The PDK used here is ASAP7 with modified .lib files: the timing, capacitance and power values were changed, while the .lef, .gds and wire RC files are unchanged. All results below are for the modified .lib, and differ from what the original PDK gives.

`config.mk`:
```
export PLATFORM = asap7
export DESIGN_NAME = tlc_multiphase_flat
export DESIGN_NICKNAME = d
export VERILOG_FILES = /design/src/rtl/light_package.sv /design/src/rtl/tlc_multiphase_if.sv /design/src/rtl/tlc_multiphase_rr_pick.sv /design/src/rtl/tlc_multiphase.sv /design/src/flat_wrapper.sv
export SDC_FILE = /design/constraint.sdc
export NUM_CORES = 1
export LEC_CHECK = 0
export BUFFER_PORTS_ARGS = -buffer_cell BUFx2_ASAP7_75t_R
export CORE_ASPECT_RATIO = 0.75
export CORE_MARGIN = 0.5
export CORE_UTILIZATION = 40
export CORNER = TC
export CTS_CLUSTER_SIZE = 25
export DETAILED_ROUTE_END_ITERATION = 10
export PLACE_DENSITY = 0.59
export SLEW_MARGIN = 15
export SYNTH_ARGS = -nofsm -noshare
export SYNTH_HDL_FRONTEND = slang
export SYNTH_SLANG_ARGS = --single-unit
export TC_NLDM_LIB_FILES = /design/modified/asap7sc7p5t_AO_RVT_TT_nldm_211120.lib /design/modified/asap7sc7p5t_INVBUF_RVT_TT_nldm_220122.lib /design/modified/asap7sc7p5t_OA_RVT_TT_nldm_211120.lib /design/modified/asap7sc7p5t_SIMPLE_RVT_TT_nldm_211120.lib /design/modified/asap7sc7p5t_SEQ_RVT_TT_nldm_220123.lib
export TNS_END_PERCENT = 20
```
`constraint.sdc`:
```
# times in ps, capacitances in fF
create_clock -name clk -period 885 [get_ports clk]
set_clock_uncertainty 15 [all_clocks]
set_input_delay 177 -clock clk [delete_from_list [all_inputs] [get_ports clk]]
set_output_delay 177 -clock clk [all_outputs]
set_load 2 [all_outputs]
```
`src/rtl/light_package.sv`:
```
// Shared types for the multiphase traffic-light controller: light colours,
// controller state and the default five-phase intersection layout.
package light_package;

    typedef enum logic [1:0] {
        RED    = 2'd0,
        YELLOW = 2'd1,
        GREEN  = 2'd2
    } colors;

    typedef enum logic [1:0] {
        TLC_ALLRED = 2'd0,
        TLC_GREEN  = 2'd1,
        TLC_YELLOW = 2'd2
    } tlc_state_t;

    // Phase 0 in the LSBs: {ns}, {e_left,w_left}, {w_str,w_left}, {e_str,e_left}, {e_str,w_str}
    localparam logic [24:0] DEFAULT_PHASE_MASK = {5'b10000, 5'b01100, 5'b01010, 5'b00101, 5'b00011};

    function automatic int max4(input int a, input int b, input int c, input int d);
        int m;
        m = a;
        if (b > m) m = b;
        if (c > m) m = c;
        if (d > m) m = d;
        return m;
    endfunction

endpackage

```
`src/rtl/tlc_multiphase_if.sv`:
```
// Sensor/preempt inputs and light/status outputs of the controller.
interface tlc_multiphase_if
    import light_package::*;
#(
    parameter int NUM_LIGHTS = 5,
    parameter int NUM_PHASES = 5
) ();
    localparam int PW = $clog2(NUM_PHASES);

    logic [NUM_LIGHTS-1:0]  sensor;
    logic                   preempt_req;
    logic [PW-1:0]          preempt_phase;
    colors [NUM_LIGHTS-1:0] lights;
    logic [PW-1:0]          cur_phase;
    tlc_state_t             tlc_state;
    logic                   preempt_ack;

    modport master (
        output sensor, preempt_req, preempt_phase,
        input  lights, cur_phase, tlc_state, preempt_ack
    );

    modport slave (
        input  sensor, preempt_req, preempt_phase,
        output lights, cur_phase, tlc_state, preempt_ack
    );
endinterface

```
`src/rtl/tlc_multiphase_rr_pick.sv`:
```
// Combinational round-robin finder: first phase with demand, searching from
// last+1 and wrapping around so that last itself is considered at the end.
module tlc_rr_pick #(
    parameter int NUM_PHASES = 5,
    parameter int PW         = $clog2(NUM_PHASES)
) (
    input  logic [NUM_PHASES-1:0] dem,
    input  logic [PW-1:0]         last,
    output logic                  found,
    output logic [PW-1:0]         next_phase
);
    logic [PW-1:0] idx;

    // Walk from the farthest candidate to the nearest so the nearest hit wins.
    always_comb begin
        found      = 1'b0;
        next_phase = last;
        idx        = '0;
        for (int i = NUM_PHASES; i >= 1; i--) begin
            idx = PW'((int'(last) + i) % NUM_PHASES);
            if (dem[idx]) begin
                found      = 1'b1;
                next_phase = idx;
            end
        end
    end
endmodule

```
`src/rtl/tlc_multiphase.sv`:
```
// N-phase traffic-light controller: mask-defined phases, vacancy/max-green
// timing, fixed yellow, minimum all-red and emergency preemption.
//   state      | meaning
//   TLC_ALLRED | all red; after the minimum, pick preempt phase or next demand
//   TLC_GREEN  | cur_phase lights green; vacancy / max-green / preempt exit
//   TLC_YELLOW | cur_phase lights yellow for a fixed time
module tlc_multiphase
    import light_package::*;
#(
    parameter int NUM_LIGHTS    = 5,
    parameter int NUM_PHASES    = 5,
    parameter logic [NUM_PHASES*NUM_LIGHTS-1:0] PHASE_MASK = DEFAULT_PHASE_MASK,
    parameter int VACANT_CYC    = 5,
    parameter int MAX_GREEN_CYC = 10,
    parameter int YELLOW_CYC    = 2,
    parameter int ALLRED_CYC    = 1
) (
    input  logic             clk,
    input  logic             reset,
    tlc_multiphase_if.slave  bus
);
    localparam int PW = $clog2(NUM_PHASES);
    localparam int CW = $clog2(max4(VACANT_CYC, MAX_GREEN_CYC, YELLOW_CYC, ALLRED_CYC) + 1);

    tlc_state_t             state_q, state_d;
    logic [PW-1:0]          phase_q, phase_d;
    logic [CW-1:0]          vac_q, vac_d, max_q, max_d, tmr_q, tmr_d;
    logic [NUM_PHASES-1:0]  dem, conf;
    logic [NUM_LIGHTS-1:0]  cur_mask;
    logic                   pre_valid, pre_here, found, vac_run, max_run;
    logic [PW-1:0]          pick;
    colors [NUM_LIGHTS-1:0] lights_c;

    always_comb begin
        dem      = '0;
        conf     = '0;
        cur_mask = '0;
        for (int p = 0; p < NUM_PHASES; p++) begin
            dem[p]  = |(bus.sensor &  PHASE_MASK[p*NUM_LIGHTS +: NUM_LIGHTS]);
            conf[p] = |(bus.sensor & ~PHASE_MASK[p*NUM_LIGHTS +: NUM_LIGHTS]);
            if (phase_q == PW'(p)) cur_mask = PHASE_MASK[p*NUM_LIGHTS +: NUM_LIGHTS];
        end
    end

    assign pre_valid = bus.preempt_req && (int'(bus.preempt_phase) < NUM_PHASES);
    assign pre_here  = pre_valid && (bus.preempt_phase == phase_q);
    assign vac_run   = !dem[phase_q] || (vac_q != '0);
    assign max_run   = conf[phase_q] || (max_q != '0);

    tlc_rr_pick #(.NUM_PHASES(NUM_PHASES), .PW(PW)) u_rr_pick (
        .dem        (dem),
        .last       (phase_q),
        .found      (found),
        .next_phase (pick)
    );

    always_ff @(posedge clk or posedge reset) begin
        if (reset) begin
            state_q <= TLC_ALLRED;
            phase_q <= PW'(NUM_PHASES - 1);
            vac_q   <= '0;
            max_q   <= '0;
            tmr_q   <= '0;
        end else begin
            state_q <= state_d;
            phase_q <= phase_d;
            vac_q   <= vac_d;
            max_q   <= max_d;
            tmr_q   <= tmr_d;
        end
    end

    always_comb begin
        state_d = state_q;
        phase_d = phase_q;
        vac_d   = vac_q;
        max_d   = max_q;
        tmr_d   = tmr_q;
        unique case (state_q)
            TLC_ALLRED: begin
                // Timer saturates at the minimum so a long idle all-red never wraps.
                if (tmr_q == CW'(ALLRED_CYC - 1)) begin
                    if (pre_valid || found) begin
                        state_d = TLC_GREEN;
                        phase_d = pre_valid ? bus.preempt_phase : pick;
                        tmr_d   = '0;
                        vac_d   = '0;
                        max_d   = '0;
                    end
                end else begin
                    tmr_d = tmr_q + 1'b1;
                end
            end
            TLC_GREEN: begin
                if (pre_here) begin
                    vac_d = '0;
                    max_d = '0;
                end else if (pre_valid ||
                             (vac_run && vac_q == CW'(VACANT_CYC - 1)) ||
                             (max_run && max_q == CW'(MAX_GREEN_CYC - 1))) begin
                    state_d = TLC_YELLOW;
                    vac_d   = '0;
                    max_d   = '0;
                    tmr_d   = '0;
                end else begin
                    if (vac_run) vac_d = vac_q + 1'b1;
                    if (max_run) max_d = max_q + 1'b1;
                end
            end
            TLC_YELLOW: begin
                if (tmr_q == CW'(YELLOW_CYC - 1)) begin
                    state_d = TLC_ALLRED;
                    tmr_d   = '0;
                end else begin
                    tmr_d = tmr_q + 1'b1;
                end
            end
            default: begin
                state_d = TLC_ALLRED;
                tmr_d   = '0;
            end
        endcase
    end

    always_comb begin
        for (int l = 0; l < NUM_LIGHTS; l++) begin
            lights_c[l] = RED;
            if (cur_mask[l] && state_q == TLC_GREEN)  lights_c[l] = GREEN;
            if (cur_mask[l] && state_q == TLC_YELLOW) lights_c[l] = YELLOW;
        end
    end

    assign bus.lights      = lights_c;
    assign bus.cur_phase   = phase_q;
    assign bus.tlc_state   = state_q;
    assign bus.preempt_ack = (state_q == TLC_GREEN) && pre_here;
endmodule

```
`src/flat_wrapper.sv`:
```
// flat-port wrapper written by rule: the top's interface ports become plain ports
module tlc_multiphase_flat import light_package::*;
#(
    parameter int NUM_LIGHTS    = 5,
    parameter int NUM_PHASES    = 5,
    parameter logic [NUM_PHASES*NUM_LIGHTS-1:0] PHASE_MASK = DEFAULT_PHASE_MASK,
    parameter int VACANT_CYC    = 5,
    parameter int MAX_GREEN_CYC = 10,
    parameter int YELLOW_CYC    = 2,
    parameter int ALLRED_CYC    = 1
)
  (clk, reset, bus_sensor, bus_preempt_req, bus_preempt_phase, bus_lights, bus_cur_phase, bus_tlc_state, bus_preempt_ack);
  tlc_multiphase_if #(.NUM_LIGHTS(NUM_LIGHTS), .NUM_PHASES(NUM_PHASES)) bus_i ();
  input  logic clk;
  input  logic reset;
  input wire logic [$bits(bus_i.sensor)-1:0] bus_sensor;
  input wire logic [$bits(bus_i.preempt_req)-1:0] bus_preempt_req;
  input wire logic [$bits(bus_i.preempt_phase)-1:0] bus_preempt_phase;
  output wire logic [$bits(bus_i.lights)-1:0] bus_lights;
  output wire logic [$bits(bus_i.cur_phase)-1:0] bus_cur_phase;
  output wire logic [$bits(bus_i.tlc_state)-1:0] bus_tlc_state;
  output wire logic [$bits(bus_i.preempt_ack)-1:0] bus_preempt_ack;
  assign bus_i.sensor = bus_sensor;
  assign bus_i.preempt_req = bus_preempt_req;
  assign bus_i.preempt_phase = bus_preempt_phase;
  assign bus_lights = bus_i.lights;
  assign bus_cur_phase = bus_i.cur_phase;
  assign bus_tlc_state = bus_i.tlc_state;
  assign bus_preempt_ack = bus_i.preempt_ack;
  tlc_multiphase #(.NUM_LIGHTS(NUM_LIGHTS), .NUM_PHASES(NUM_PHASES), .PHASE_MASK(PHASE_MASK), .VACANT_CYC(VACANT_CYC), .MAX_GREEN_CYC(MAX_GREEN_CYC), .YELLOW_CYC(YELLOW_CYC), .ALLRED_CYC(ALLRED_CYC)) u_core (.clk(clk), .reset(reset), .bus(bus_i));
endmodule
```
`asap7_excerpts/config.mk`:
```
# From asap7/config.mk (excerpt)
# A value set with ?= is a default, which the design's own settings replace.
export DONT_USE_CELLS          = *x1p*_ASAP7* *xp*_ASAP7*
export DONT_USE_CELLS          += SDF* ICG*
export IO_PLACER_H             ?= M4
export IO_PLACER_V             ?= M5
export PLACE_DENSITY ?= 0.60
export MIN_ROUTING_LAYER       ?= M2
export MIN_CLK_ROUTING_LAYER   ?= M4
export MAX_ROUTING_LAYER       ?= M7
```
`asap7_excerpts/tech.lef`:
```
# From asap7/lef/asap7_tech_1x_201209.lef (excerpt)
LAYER M1
  TYPE ROUTING ;
  DIRECTION VERTICAL ;
  PITCH 0.036 ;
  WIDTH 0.018 ;
END M1
LAYER M2
  TYPE ROUTING ;
  DIRECTION HORIZONTAL ;
  WIDTH 0.018 ;
  PITCH 0.045 0.036 ;
END M2
LAYER M3
  TYPE ROUTING ;
  DIRECTION VERTICAL ;
  PITCH 0.036 ;
  WIDTH 0.018 ;
END M3
LAYER M4
  TYPE ROUTING ;
  DIRECTION HORIZONTAL ;
  PITCH 0.048 ;
  WIDTH 0.024 ;
END M4
LAYER M5
  TYPE ROUTING ;
  DIRECTION VERTICAL ;
  PITCH 0.048 ;
  WIDTH 0.024 ;
END M5
LAYER M6
  TYPE ROUTING ;
  DIRECTION HORIZONTAL ;
  PITCH 0.064 ;
  WIDTH 0.032 ;
END M6
LAYER M7
  TYPE ROUTING ;
  DIRECTION VERTICAL ;
  PITCH 0.064 ;
  WIDTH 0.032 ;
  TYPE ROUTING ;
  DIRECTION VERTICAL ;
END M7
# From asap7/lef/asap7sc7p5t_28_R_1x_220121a.lef (excerpt)
SITE asap7sc7p5t
  CLASS CORE ;
  SIZE 0.054 BY 0.270 ;
END asap7sc7p5t
```
`asap7_excerpts/setRC.tcl`:
```
# From asap7/setRC.tcl (excerpt)
# Resistance in kohm and capacitance in fF, per um of wire. Final timing uses extracted values instead.
set_layer_rc -layer M2 -resistance 4.62311E-02 -capacitance 1.84542E-01
set_layer_rc -layer M3 -resistance 3.63251E-02 -capacitance 1.53955E-01
set_layer_rc -layer M4 -resistance 2.03083E-02 -capacitance 1.89434E-01
set_layer_rc -layer M5 -resistance 1.93005E-02 -capacitance 1.71593E-01
set_layer_rc -layer M6 -resistance 1.18619E-02 -capacitance 1.76146E-01
set_layer_rc -layer M7 -resistance 1.25311E-02 -capacitance 1.47030E-01
set_wire_rc -signal -resistance 3.23151E-02 -capacitance 1.73323E-01
set_wire_rc -clock -resistance 5.13971E-02 -capacitance 1.44549E-01
```
`asap7_excerpts/modified/cells.lib`:
```
/* modified .lib: these are not the original PDK's values */
/* Excerpt of the modified library that the flow read. Cells: for some kinds of gate, the type with
   the most total area after synthesis of run 1. It also covers part of the worst setup path after
   layout of run 1. Some of that path's arcs have their delay table, with only the index points near
   the path's slews and loads. Where several tables fit an arc's edges, the slowest sets its delay;
   tables that set no delay on this path are left out. Further tables are examples, with their first
   few index points only. All files have the units and conditions of the first. Everything else is
   left out. */
/* /design/modified/asap7sc7p5t_AO_RVT_TT_nldm_211120.lib (modified) */
library (asap7sc7p5t_AO_RVT_TT_nldm_211120) {
  delay_model : table_lookup;
  capacitive_load_unit (1,ff);
  leakage_power_unit : "1pW";
  time_unit : "1ps";
  voltage_unit : "1V";
  nom_voltage : 0.7;
  lu_table_template (delay_template_7x7_x1) {
    variable_1 : input_net_transition;
    variable_2 : total_output_net_capacitance;
  }
  power_lut_template (power_template_7x7_x1) {
    variable_1 : input_transition_time;
    variable_2 : total_output_net_capacitance;
  }
  cell (AO21x1_ASAP7_75t_R) {
    area : 0.08748;
    leakage_power () {
      value : 135.893;
    }
    pin (Y) {
      direction : output;
      function : "(A1 * A2) + (B)";
      timing () {
        related_pin : "B";
        timing_sense : positive_unate;
        timing_type : combinational;
        when : "(!A1 * A2)";
        cell_rise (delay_template_7x7_x1) {
          index_1 ("10, 20, 40, 80");
          index_2 ("0.72, 1.44");
          values ( \
            "17.0661, 20.4658", \
            "20.3313, 23.7414", \
            "24.8926, 28.3568", \
            "31.0867, 34.637" \
          );
        }
      }
      internal_power () {
        related_pin : "B";
        when : "(!A1 * !A2)";
        rise_power (power_template_7x7_x1) {
          index_1 ("5, 10, 20");
          index_2 ("0.72, 1.44, 2.88");
          values ( \
            "0.0859112, 0.0893571, 0.0921783", \
            "0.0823752, 0.0856264, 0.0885513", \
            "0.0789106, 0.0816507, 0.0853417" \
          );
        }
      }
    }
    pin (A1) {
      direction : input;
      capacitance : 0.600507;
    }
    pin (A2) {
      direction : input;
      capacitance : 0.615622;
    }
    pin (B) {
      direction : input;
      capacitance : 0.616396;
    }
  }
}
/* /design/modified/asap7sc7p5t_INVBUF_RVT_TT_nldm_220122.lib (modified) */
library (asap7sc7p5t_INVBUF_RVT_TT_nldm_211120) {
  lu_table_template (delay_template_7x7_x1) {
    variable_1 : input_net_transition;
    variable_2 : total_output_net_capacitance;
  }
  cell (BUFx2_ASAP7_75t_R) {
    area : 0.0729;
    leakage_power () {
      value : 136.426;
    }
    pin (Y) {
      direction : output;
      function : "A";
      timing () {
        related_pin : "A";
        timing_sense : positive_unate;
        timing_type : combinational;
        cell_rise (delay_template_7x7_x1) {
          index_1 ("5, 10");
          index_2 ("1.44, 2.88, 5.76");
          values ( \
            "25.88, 30.947, 40.0777", \
            "28.5967, 33.5572, 42.8552" \
          );
        }
      }
    }
    pin (A) {
      direction : input;
      capacitance : 0.598392;
    }
  }
  cell (INVx1_ASAP7_75t_R) {
    area : 0.04374;
    leakage_power () {
      value : 45.5313;
    }
    pin (Y) {
      direction : output;
      function : "!A";
    }
    pin (A) {
      direction : input;
      capacitance : 0.700519;
    }
  }
  cell (INVx8_ASAP7_75t_R) {
    area : 0.1458;
    pin (Y) {
      direction : output;
      function : "!A";
      timing () {
        related_pin : "A";
        timing_sense : negative_unate;
        timing_type : combinational;
        cell_fall (delay_template_7x7_x1) {
          index_1 ("160, 320");
          index_2 ("5.76, 11.52, 23.04");
          values ( \
            "40.2099, 56.5005, 81.1736", \
            "50.4872, 73.166, 107.425" \
          );
        }
      }
    }
    pin (A) {
      direction : input;
      capacitance : 5.20994;
    }
  }
}
/* /design/modified/asap7sc7p5t_OA_RVT_TT_nldm_211120.lib (modified) */
library (asap7sc7p5t_OA_RVT_TT_nldm_211120) {
  lu_table_template (delay_template_7x7_x1) {
    variable_1 : input_net_transition;
    variable_2 : total_output_net_capacitance;
  }
  cell (OA211x2_ASAP7_75t_R) {
    area : 0.11664;
    pin (Y) {
      direction : output;
      function : "(A1 * B * C) + (A2 * B * C)";
      timing () {
        related_pin : "B";
        timing_sense : positive_unate;
        timing_type : combinational;
        when : "(A1 * A2 * C)";
        cell_fall (delay_template_7x7_x1) {
          index_1 ("20, 40, 80");
          index_2 ("1.44, 2.88");
          values ( \
            "65.8227, 72.4208", \
            "78.2736, 84.7844", \
            "101.118, 107.81" \
          );
        }
      }
    }
    pin (A1) {
      direction : input;
      capacitance : 0.541782;
    }
    pin (A2) {
      direction : input;
      capacitance : 0.573768;
    }
    pin (B) {
      direction : input;
      capacitance : 0.437131;
    }
    pin (C) {
      direction : input;
      capacitance : 0.448944;
    }
  }
  cell (OA21x2_ASAP7_75t_R) {
    area : 0.10206;
    leakage_power () {
      value : 167.153;
    }
    pin (Y) {
      direction : output;
      function : "(A1 * B) + (A2 * B)";
      timing () {
        related_pin : "A2";
        timing_sense : positive_unate;
        timing_type : combinational;
        cell_fall (delay_template_7x7_x1) {
          index_1 ("40, 80, 160, 320");
          index_2 ("1.44, 2.88, 5.76");
          values ( \
            "56.2225, 61.9349, 71.3892", \
            "70.4037, 76.4678, 86.2545", \
            "90.2645, 96.7798, 107.095", \
            "117.226, 124.567, 135.735" \
          );
        }
      }
    }
    pin (A1) {
      direction : input;
      capacitance : 0.615699;
    }
    pin (A2) {
      direction : input;
      capacitance : 0.649229;
    }
    pin (B) {
      direction : input;
      capacitance : 0.635646;
    }
  }
  cell (OAI21x1_ASAP7_75t_R) {
    area : 0.11664;
    pin (Y) {
      direction : output;
      function : "(!A1 * !A2) + (!B)";
      timing () {
        related_pin : "A2";
        timing_sense : negative_unate;
        timing_type : combinational;
        cell_rise (delay_template_7x7_x1) {
          index_1 ("10, 20, 40");
          index_2 ("2.88, 5.76");
          values ( \
            "33.1004, 51.4427", \
            "37.484, 55.8423", \
            "45.7696, 64.6075" \
          );
        }
      }
    }
    pin (A1) {
      direction : input;
      capacitance : 1.23476;
    }
    pin (A2) {
      direction : input;
      capacitance : 1.05727;
    }
    pin (B) {
      direction : input;
      capacitance : 1.38827;
    }
  }
}
/* /design/modified/asap7sc7p5t_SIMPLE_RVT_TT_nldm_211120.lib (modified) */
library (asap7sc7p5t_SIMPLE_RVT_TT_nldm_211120) {
  lu_table_template (delay_template_7x7_x1) {
    variable_1 : input_net_transition;
    variable_2 : total_output_net_capacitance;
  }
  power_lut_template (power_template_7x7_x1) {
    variable_1 : input_transition_time;
    variable_2 : total_output_net_capacitance;
  }
  cell (AND3x1_ASAP7_75t_R) {
    area : 0.08748;
    leakage_power () {
      value : 54.4104;
    }
    pin (Y) {
      direction : output;
      function : "(A * B * C)";
      timing () {
        related_pin : "A";
        timing_sense : positive_unate;
        timing_type : combinational;
        cell_rise (delay_template_7x7_x1) {
          index_1 ("5, 10, 20");
          index_2 ("0.72, 1.44, 2.88");
          values ( \
            "32.1977, 37.7578, 47.2667", \
            "34.1025, 39.7322, 49.1318", \
            "38.3157, 43.7835, 53.2757" \
          );
        }
      }
      internal_power () {
        related_pin : "C";
        rise_power (power_template_7x7_x1) {
          index_1 ("5, 10");
          index_2 ("0.72, 1.44, 2.88");
          values ( \
            "0.0942268, 0.0983371, 0.102755", \
            "0.0911282, 0.0950502, 0.0994945" \
          );
        }
      }
    }
    pin (A) {
      direction : input;
      capacitance : 0.454111;
    }
    pin (B) {
      direction : input;
      capacitance : 0.425822;
    }
    pin (C) {
      direction : input;
      capacitance : 0.425263;
    }
  }
  cell (MAJx2_ASAP7_75t_R) {
    area : 0.13122;
    leakage_power () {
      value : 182.876;
    }
    pin (Y) {
      direction : output;
      function : "(A * B) + (A * C) + (B * C)";
      timing () {
        related_pin : "A";
        timing_sense : positive_unate;
        timing_type : combinational;
        cell_rise (delay_template_7x7_x1) {
          index_1 ("5, 10");
          index_2 ("1.44, 2.88, 5.76");
          values ( \
            "23.333, 27.4733, 34.5033", \
            "24.9213, 29.0534, 36.0831" \
          );
        }
      }
    }
    pin (A) {
      direction : input;
      capacitance : 0.466142;
    }
    pin (B) {
      direction : input;
      capacitance : 0.879614;
    }
    pin (C) {
      direction : input;
      capacitance : 0.748028;
    }
  }
  cell (NAND2x1_ASAP7_75t_R) {
    area : 0.08748;
    leakage_power () {
      value : 97.622;
    }
    pin (Y) {
      direction : output;
      function : "(!A) + (!B)";
      timing () {
        related_pin : "A";
        timing_sense : negative_unate;
        timing_type : combinational;
        cell_rise (delay_template_7x7_x1) {
          index_1 ("5, 10");
          index_2 ("0.72, 1.44, 2.88");
          values ( \
            "12.7638, 16.4098, 23.521", \
            "14.8738, 18.6394, 25.7269" \
          );
        }
      }
    }
    pin (A) {
      direction : input;
      capacitance : 1.15851;
    }
    pin (B) {
      direction : input;
      capacitance : 1.15869;
    }
  }
  cell (NOR2x1_ASAP7_75t_R) {
    area : 0.08748;
    leakage_power () {
      value : 81.2422;
    }
    pin (Y) {
      direction : output;
      function : "(!A * !B)";
      timing () {
        related_pin : "A";
        timing_sense : negative_unate;
        timing_type : combinational;
        cell_rise (delay_template_7x7_x1) {
          index_1 ("5, 10, 20");
          index_2 ("0.72, 1.44");
          values ( \
            "10.9205, 14.2217", \
            "12.6897, 16.017", \
            "15.4987, 19.2011" \
          );
        }
      }
    }
    pin (A) {
      direction : input;
      capacitance : 0.89121;
    }
    pin (B) {
      direction : input;
      capacitance : 0.90529;
    }
  }
  cell (OR3x1_ASAP7_75t_R) {
    area : 0.08748;
    leakage_power () {
      value : 49.3933;
    }
    pin (Y) {
      direction : output;
      function : "(A) + (B) + (C)";
    }
    pin (A) {
      direction : input;
      capacitance : 0.67432;
    }
    pin (B) {
      direction : input;
      capacitance : 0.630491;
    }
    pin (C) {
      direction : input;
      capacitance : 0.630817;
    }
  }
  cell (OR5x1_ASAP7_75t_R) {
    area : 0.11664;
    pin (Y) {
      direction : output;
      function : "(A) + (B) + (C) + (D) + (E)";
      timing () {
        related_pin : "B";
        timing_sense : positive_unate;
        timing_type : combinational;
        cell_fall (delay_template_7x7_x1) {
          index_1 ("20, 40");
          index_2 ("0.72, 1.44");
          values ( \
            "58.6809, 64.8203", \
            "64.606, 70.6599" \
          );
        }
      }
    }
    pin (A) {
      direction : input;
      capacitance : 0.588994;
    }
    pin (B) {
      direction : input;
      capacitance : 0.53542;
    }
    pin (C) {
      direction : input;
      capacitance : 0.533527;
    }
    pin (D) {
      direction : input;
      capacitance : 0.534245;
    }
    pin (E) {
      direction : input;
      capacitance : 0.576776;
    }
  }
  cell (TIEHIx1_ASAP7_75t_R) {
    area : 0.04374;
    leakage_power () {
      value : 0.73654;
    }
    pin (H) {
      direction : output;
      function : "1";
    }
  }
  cell (XOR2x2_ASAP7_75t_R) {
    area : 0.16038;
    leakage_power () {
      value : 155.542;
    }
    pin (Y) {
      direction : output;
      function : "(A * !B) + (!A * B)";
      timing () {
        related_pin : "A";
        timing_sense : positive_unate;
        timing_type : combinational;
        when : "!B";
        cell_rise (delay_template_7x7_x1) {
          index_1 ("5, 10");
          index_2 ("1.44, 2.88, 5.76");
          values ( \
            "24.6371, 28.8155, 35.9765", \
            "25.9273, 30.1028, 37.2637" \
          );
        }
      }
    }
    pin (A) {
      direction : input;
      capacitance : 0.709044;
    }
    pin (B) {
      direction : input;
      capacitance : 0.748464;
    }
  }
}
/* /design/modified/asap7sc7p5t_SEQ_RVT_TT_nldm_220123.lib (modified) */
library (asap7sc7p5t_SEQ_RVT_TT_nldm_220123) {
  lu_table_template (delay_template_7x7) {
    variable_1 : input_net_transition;
    variable_2 : total_output_net_capacitance;
  }
  power_lut_template (passive_power_template_7x1) {
    variable_1 : input_transition_time;
  }
  cell (DFFASRHQNx1_ASAP7_75t_R) {
    area : 0.37908;
    leakage_power () {
      value : 236.615;
    }
    pin (QN) {
      direction : output;
      function : "IQN";
      timing () {
        related_pin : "CLK";
        timing_sense : non_unate;
        timing_type : rising_edge;
        cell_rise (delay_template_7x7) {
          index_1 ("20, 40, 80, 160");
          index_2 ("2.88, 5.76, 11.52, 23.04");
          values ( \
            "128.272, 154.081, 198.548, 282.448", \
            "138.472, 164.288, 208.712, 292.899", \
            "152.934, 178.75, 223.205, 307.338", \
            "172.578, 198.398, 242.764, 326.906" \
          );
        }
      }
    }
    pin (CLK) {
      direction : input;
      capacitance : 0.416609;
      internal_power () {
        when : "(!D * !RESETN * !SETN * !QN)";
        rise_power (passive_power_template_7x1) {
          index_1 ("5, 10");
          values ( \
            "0.280365, 0.277313" \
          );
        }
      }
    }
    pin (D) {
      direction : input;
      capacitance : 0.505511;
    }
    pin (RESETN) {
      direction : input;
      capacitance : 0.665811;
    }
    pin (SETN) {
      direction : input;
      capacitance : 0.971505;
    }
    ff (IQN,IQNN) {
      clear : "!SETN";
      clocked_on : "CLK";
      next_state : "!D";
      preset : "!RESETN";
    }
  }
}
```
# results with the modified .lib
======== The excerpt's cells in the synthesized netlist of run 1 ========
cells by type
  cell type                      count  area of all instances (sq um)
  DFFASRHQNx1                    17     6.444
  AO21x1                         24     2.100
  AND3x1                         22     1.925
  OA21x2                         17     1.735
  OR3x1                          18     1.575
  INVx1                          31     1.356
  OA211x2                        11     1.283
  NAND2x1                        14     1.225
  NOR2x1                         12     1.050
  OAI21x1                        9      1.050
  BUFx2                          13     0.948
  XOR2x2                         3      0.481
  OR5x1                          2      0.233
  INVx8                          1      0.146
  MAJx2                          1      0.131
  TIEHIx1                        1      0.044
  types not in the excerpt (25)  78     9.331
  all cells                      274    31.055

======== Worst setup path after layout of run 1, arc by arc ========
Loads are pin plus wire capacitance. Wire resistance can move a delay away from a plain table lookup.
start of the path
  path kind ............................... register -> register
  launch clock arrival .................... 72.7 ps
arcs
  cell type    timing arc  transitions  input wire delay (ps)  input transition (ps)  fanout  output load (fF)  cell delay (ps)
  DFFASRHQNx1  CLK->QN     rise->rise   0.0                    50.6                   8       10.92             207.1
  INVx8        A->Y        rise->fall   1.5                    202.7                  14      12.15             61.4
  OA21x2       A2->Y       fall->fall   1.6                    84.3                   2       1.35              71.1
  OR5x1        E->Y        fall->fall   0.1                    21.8                   1       0.64              65.1
  OA211x2      B->Y        fall->fall   0.1                    21.6                   3       2.43              71.2
  OR5x1        B->Y        fall->fall   0.4                    31.3                   1       0.85              63.1
  OR3x2        C->Y        fall->fall   0.1                    22.8                   4       4.00              61.2
  OAI21x1      A2->Y       fall->rise   0.3                    32.6                   6       4.82              54.9
  OA21x2       A2->Y       rise->rise   1.0                    124.1                  1       0.68              66.7
  AO21x1       B->Y        rise->rise   0.1                    20.4                   1       0.60              19.8
end of the path
  arrival time ............................ 819.5 ps
  data required time ...................... 917.5 ps
  path slack .............................. 98.0 ps

# results with the modified .lib
==> metrics.cfg, run 1 <==
[outcome]
status = finished clean

[cells_and_area]
drive_above_1_share = 0.3558
layout.cell_area.non_filler_um2 = 34.66
final_common_cell = INVx1
final_util = 0.4540
num_antenna_cells = 0
fin_cells = 368
nets = 324
syn_to_final_growth_pct = 11.60
final_cell_mix = 30 x INVx1, 29 x BUFx2, 24 x AO21x1

[drt]
dr.pass1.iters = 3
ant_nets = 0
first_iter_violations = 34
vias_per_cell = 7.340
vias = 2701
wl_per_cell_um = 1.938
wl_um = 713
drc_errors = 0

[pwr]
p_per_area_mw_per_mm2 = 7556
power_mw = 0.2619
vdd.ir_drop.worst_mv = 1.993
p_leak_nw = 21.59

[yosys]
synth-compound-area-share = 0.3192
synth_cell_types = 41
ys_seq_area_frac = 0.2075
yosys.area_share.xor_xnor = 0.02582
synth_fa_ha_area_frac = 0.004225
synth_cells = 274
synth_simple_gate_area_frac = 0.3310
synth_comb_area_leader = simple AND/OR/NAND/NOR gates
syn_area_per_cell_um2 = 0.1133
ys_warn_count = 1
synthesis.area_um2 = 31.06
ys_seq_elements = 17

[worst_setup_path]
cp-end-kind = flip-flop
arrival_ps = 820
r2r_start = u_core.bus.cur_phase[2]$_DFFE_PP1P_
r2r_end = u_core.max_q[2]$_DFFE_PP0P_
startpoint = u_core.bus.cur_phase[2]$_DFFE_PP1P_
critical_path_required_ps = 917
cp-endpoint = u_core.max_q[2]$_DFFE_PP0P_
r2r_setup_slack_ps = 98
critPathLaunchType = flip-flop
crit_type = flip-flop to flip-flop
path_max_fanout = 14
r2r_cells = 9

[cts]
clk_latency_ps = 74
cts.htree.levels = 1
clock_path_buffers = 2
root_buffer = BUFx2
ctsHoldBuffers = 0
cts_buffers = 3
clkSinkCount = 17
cts_tree = done
cts-resized-gates = 0
cts_setup_buffers = 0
clkSlewWorstSetupHoldPaths_ps = 51

[timing]
fin_setup_tns_ps = 0
worst_slew_pin_slew_ps = 202.7
rsz0062_at_grt = false
finalSetupViolations = 0
hold_viol = 0
slew_violations = 0
fin_ws_ps = 97.98
hold-worst-slack_ps = 77.93
max_slew_margin = 0.3665
min_period_ps = 787.0
fmax_ghz = 1.271
fin_crit_sh = 0.8893

[grt]
first_global_vias = 2361
grt_usage = 0.08992
grt_max_degree = 21
grt_pass1_wl_mm = 1.125
gr-total-overflow = 0

[floorplanning]
coreArea_um2 = 76.34
rows = 28
fp.dieW_um = 11.17
dieArea_um2 = 96.44
ioPinCount = 27
die_y_um = 8.631
initial_core_util = 0.4068

[place]
port_buffers = 26
pre_cts_ws_ps = 114.7
dp_hpwl_um = 541.2
placed_area_um2 = 34.29
gp_congestion = 0.5465
place_inst = 364

[worst_hold_path]
hp-class = input port to asynchronous set/reset pin

[job]
max_cap_viol_count = 0

flip-flops by register name, indices dropped and copies added, names as in the netlist:
register,count
u_core.vac_q,4
u_core.tmr_q,4
u_core.max_q,4
u_core.bus.cur_phase,3
u_core.bus.tlc_state,2
power breakdown:
part / switching [mW] / leakage [nW] / total, mW / internal [mW]
Clock: 0.00759 / 0.409 / 0.0121 / 0.00455
Combinational: 0.115 / 19.0 / 0.202 / 0.0879
Sequential: 0.0157 / 2.15 / 0.0473 / 0.0316
cells in the mapped netlist, drive strengths merged:
cell type,instances,share of area
INV,33,0.050
AO21,25,0.071
AND3,23,0.065
OR3,19,0.054
AND2,18,0.053
BUF,18,0.061
DFFASRHQN,17,0.21
OA21,17,0.056
NAND2,14,0.039
NOR2,12,0.034
OA211,11,0.041
OAI21,9,0.034
OR2,9,0.025
OR4,7,0.023
AOI21,6,0.023
AND5,4,0.015
AO22,4,0.017
AND4,3,0.0099
AO32,3,0.011
AOI211,3,0.017
AOI22,3,0.014
XOR2,3,0.015
OA31,2,0.014
OR5,2,0.0075
XNOR2,2,0.010
AO221,1,0.0047
MAJ,1,0.0042
NOR3,1,0.0052
OA221,1,0.0075
OA22,1,0.0047
OAI22,1,0.0047
TIEHI,1,0.0014
worst max-delay path, stage by stage (launching register included):
cell	delay [ps]
DFFASRHQNx1	207
INVx8	61
OA21x2	71
OR5x1	65
OA211x2	71
OR5x1	63
OR3x2	61
OAI21x1	55
OA21x2	67
AO21x1	20
kinds of logic after synthesis:
kind of cell             Yosys count
other                              1
AND/OR/NAND/NOR                  112
XOR/XNOR                           5
AO/OA/AOI/OAI                     87
buffers and inverters             51
flip-flops                        17
adder cells (fa/ha/maj)            1
routing by layer:
| layer | track usage | wire length, um | up-vias |
|---|---|---|---|
| M7 | 0 | 0 | - |
| M6 | 0 | 0 | 0 |
| M5 | 0.01038 | 9 | 0 |
| M4 | 0.02239 | 64 | 24 |
| M3 | 0.1659 | 332 | 163 |
| M2 | 0.2386 | 307 | 1482 |
| M1 | - | - | 1032 |
area by class of cell:
type / count / area [um2]
Fill cell: 421 / 41.68
Multi-Input combinational cell: 205 / 21.13
Sequential cell: 17 / 6.444
Timing Repair Buffer: 36 / 2.770
Tap cell: 56 / 1.633
Inverter: 33 / 1.575
Tie cell: 17 / 0.7436
Clock buffer: 4 / 0.3645
worst min-delay path by stage:
stage / to / slack [ps]
6_report: u_core.bus.cur_phase[2]$_DFFE_PP1P_ / 78
4_1_cts: u_core.bus.cur_phase[2]$_DFFE_PP1P_ / 76
3_3_place_gp: u_core.vac_q[1]$_DFFE_PP0P_ / 117
2_1_floorplan: u_core.vac_q[1]$_DFFE_PP0P_ / 110
5_1_grt: u_core.bus.cur_phase[2]$_DFFE_PP1P_ / 74
3_5_place_dp: u_core.vac_q[1]$_DFFE_PP0P_ / 119
No activity file was read; power rests on OpenSTA's default activity.
==> run 2, diff against run 1 <==
--- a/config.mk
+++ b/config.mk
@@ -10,9 +10,9 @@
 export CORE_MARGIN = 0.5
 export CORE_UTILIZATION = 40
 export CORNER = TC
-export CTS_CLUSTER_SIZE = 25
+export CTS_CLUSTER_SIZE = 12
 export DETAILED_ROUTE_END_ITERATION = 10
-export PLACE_DENSITY = 0.59
+export PLACE_DENSITY = 0.61
 export SLEW_MARGIN = 15
 export SYNTH_ARGS = -nofsm -noshare
 export SYNTH_HDL_FRONTEND = slang
==> constraint.sdc (replaced) <==
# times in ps, capacitances in fF
create_clock -name clk -period 650 [get_ports clk]
set_clock_uncertainty 15 [all_clocks]
set_input_delay 130 -clock clk [delete_from_list [all_inputs] [get_ports clk]]
set_output_delay 130 -clock clk [all_outputs]
set_load 2 [all_outputs]
# results with the modified .lib
==> run 2 against run 1 <==
Effect of this change:
- combinational power increased by 60%
- highest routed layer unchanged
- largest power group unchanged
- worst hold slack got worse by 45 ps
- the run now ends with negative setup slack unresolved
- maximum frequency increased by 12%
- non-clock buffer count increased by 42
- critical path type unchanged
- utilization increased by 5.1 points
==> metrics.cfg, run 2 (synthesized netlist as in run 1, its figures left out) <==
[worst_setup_path]
r2r_start = u_core.bus.cur_phase[0]$_DFFE_PP0P_
arrival_ps = 734  ; -85 ps
critPathLaunchType = flip-flop
r2r_end = u_core.max_q[2]$_DFFE_PP0P_
r2r_cells = 9  ; unchanged
cp-end-kind = flip-flop
r2r_setup_slack_ps = -51  ; -149 ps
critical_path_required_ps = 683  ; -235 ps
crit_type = flip-flop to flip-flop
startpoint = u_core.bus.cur_phase[0]$_DFFE_PP0P_
path_max_fanout = 12  ; -2

[cells_and_area]
reg_top3 = u_core.max_q x4, u_core.tmr_q x4, u_core.vac_q x4
final_util = 0.5052  ; +0.05118
num_antenna_cells = 0  ; unchanged
final_common_cell = BUFx3
syn_to_final_growth_pct = 24.18
final_cell_mix = 49 x BUFx3, 30 x INVx1, 29 x BUFx2
drive_above_1_share = 0.4350  ; +0.07926
nets = 366  ; +13%
fin_cells = 410  ; +11%

[floorplanning]
ioPinCount = 27  ; unchanged
dieArea_um2 = 96.44  ; unchanged
fp.dieW_um = 11.17  ; unchanged
rows = 28  ; unchanged
die_y_um = 8.631  ; unchanged
initial_core_util = 0.4068  ; unchanged
coreArea_um2 = 76.34  ; unchanged

[cts]
cts_buffers = 3  ; unchanged
clk_latency_ps = 73  ; about the same
root_buffer = BUFx2
clock_path_buffers = 2  ; unchanged
cts.htree.levels = 1  ; unchanged
cts_tree = done
clkSinkCount = 17  ; unchanged
clkSlewWorstSetupHoldPaths_ps = 52  ; about the same

[drt]
vias_per_cell = 7.041  ; -4.1%
first_iter_violations = 96  ; +180%
ant_nets = 0  ; unchanged
wl_per_cell_um = 1.812  ; -6.5%
drc_errors = 0  ; unchanged
dr.pass1.iters = 3  ; unchanged
wl_um = 743  ; +4.2%
vias = 2887  ; +6.9%

[place]
port_buffers = 26  ; unchanged
dp_hpwl_um = 582.2  ; +7.6%
place_inst = 402  ; +10%
gp_congestion = 0.5476  ; +0.20%

[timing]
hold-worst-slack_ps = 33.15  ; -44.78 ps
fmax_ghz = 1.426  ; +12%
max_slew_margin = 0.6424  ; +0.2760
fin_crit_sh = 1.079  ; +0.1897
fin_ws_ps = -51.34  ; -149.3 ps
rsz0062_at_grt = true
finalSetupViolations = 14  ; +14
hold_viol = 0  ; unchanged
min_period_ps = 701.3  ; -85.68 ps
worst_slew_pin_slew_ps = 114.4  ; -88.31 ps
slew_violations = 0  ; unchanged

[worst_hold_path]
hp-class = input port to asynchronous set/reset pin

[grt]
first_global_vias = 2568  ; +8.8%
grt_max_degree = 17  ; -19%
gr-total-overflow = 0  ; unchanged
grt_usage = 0.09509  ; +0.005174
grt_pass1_wl_mm = 1.210  ; +7.6%

[pwr]
p_leak_nw = 27.25  ; +26%
power_mw = 0.3967  ; +52%
p_per_area_mw_per_mm2 = 10290  ; +36%
vdd.ir_drop.worst_mv = 3.475  ; +74%

[outcome]
status = finished, violations left
violations = negative setup slack

[job]
max_cap_viol_count = 0  ; unchanged

## run 2: changes by cell type in the layout (fill, tap and decap cells not counted), sizes merged
cell | previous run | this run
BUF | 40 | 82
## run 2: repair_timing
| item | in CTS | in global routing |
|---|---|---|
| pin swaps | 2 | 0 |
| gates resized for setup | 1 | 2 |
| hold buffers | 0 | 0 |
| gates cloned | 0 | 0 |
| setup buffers | 4 | 0 |
| endpoints found under the setup margin | 14 | 15 |
## run 2: worst max path at each step
stage                                                     end  slack (ps)  depth (start not counted)
after floorplan           u_core.bus.cur_phase[2]$_DFFE_PP1P_         -33                         11
after global placement            u_core.vac_q[2]$_DFFE_PP0P_         -28                         11
after detailed placement          u_core.vac_q[2]$_DFFE_PP0P_         -35                         10
after CTS                         u_core.max_q[2]$_DFFE_PP0P_         -46                          9
after global routing              u_core.max_q[2]$_DFFE_PP0P_         -72                          9
final                             u_core.max_q[2]$_DFFE_PP0P_         -51                          9
## run 2: metrics by stage
step                      instance area [um2]  TNS, ps  worst slack (ps)
after floorplan                         31.73   -132.6            -32.86
after global placement                  37.73   -219.7            -27.74
after detailed placement                37.73   -294.9            -35.25
after CTS                               38.51   -393.5            -46.03
after global routing                    38.56   -699.5            -71.54
final                                   38.56   -456.4            -51.34
## run 2: area by class of cell
type                    instances  area (um2)
flip-flops and latches         17       6.444
inverters                      33       1.575
multi-input cells             205       21.18
fillers                       471       37.78
repair buffers                 78       6.619
clock buffers                   4      0.3645
well taps                      56       1.633
tie cells                      17      0.7436
## run 2: critical path, cell delays in order (launching register included)
cell and delay [ps]:
DFFASRHQNx1 155, BUFx3 74, OR3x1 56, OA21x2 49, OA211x2 65, OR5x1 67
OR3x2 60, OAI21x1 53, OA21x2 59, AO21x1 19
## run 2: power by group
group / internal [mW] / switching, mW / total [mW]
logic: 0.148 / 0.176 / 0.324
clock network: 0.00620 / 0.0105 / 0.0167
registers: 0.0430 / 0.0131 / 0.0561
total: 0.197 / 0.200 / 0.397
## run 2: routing by layer
metal / global-route usage / part of all wire / up-vias / routed length, um
M7: 0 / 0 / - / 0
M3: 0.1710 / 0.45 / 160 / 333
M6: 0 / 0 / 0 / 0
M2: 0.2647 / 0.46 / 1590 / 339
M5: 0.007782 / 0.013 / 0 / 10
M4: 0.01943 / 0.079 / 21 / 59
M1: - / - / 1116 / -
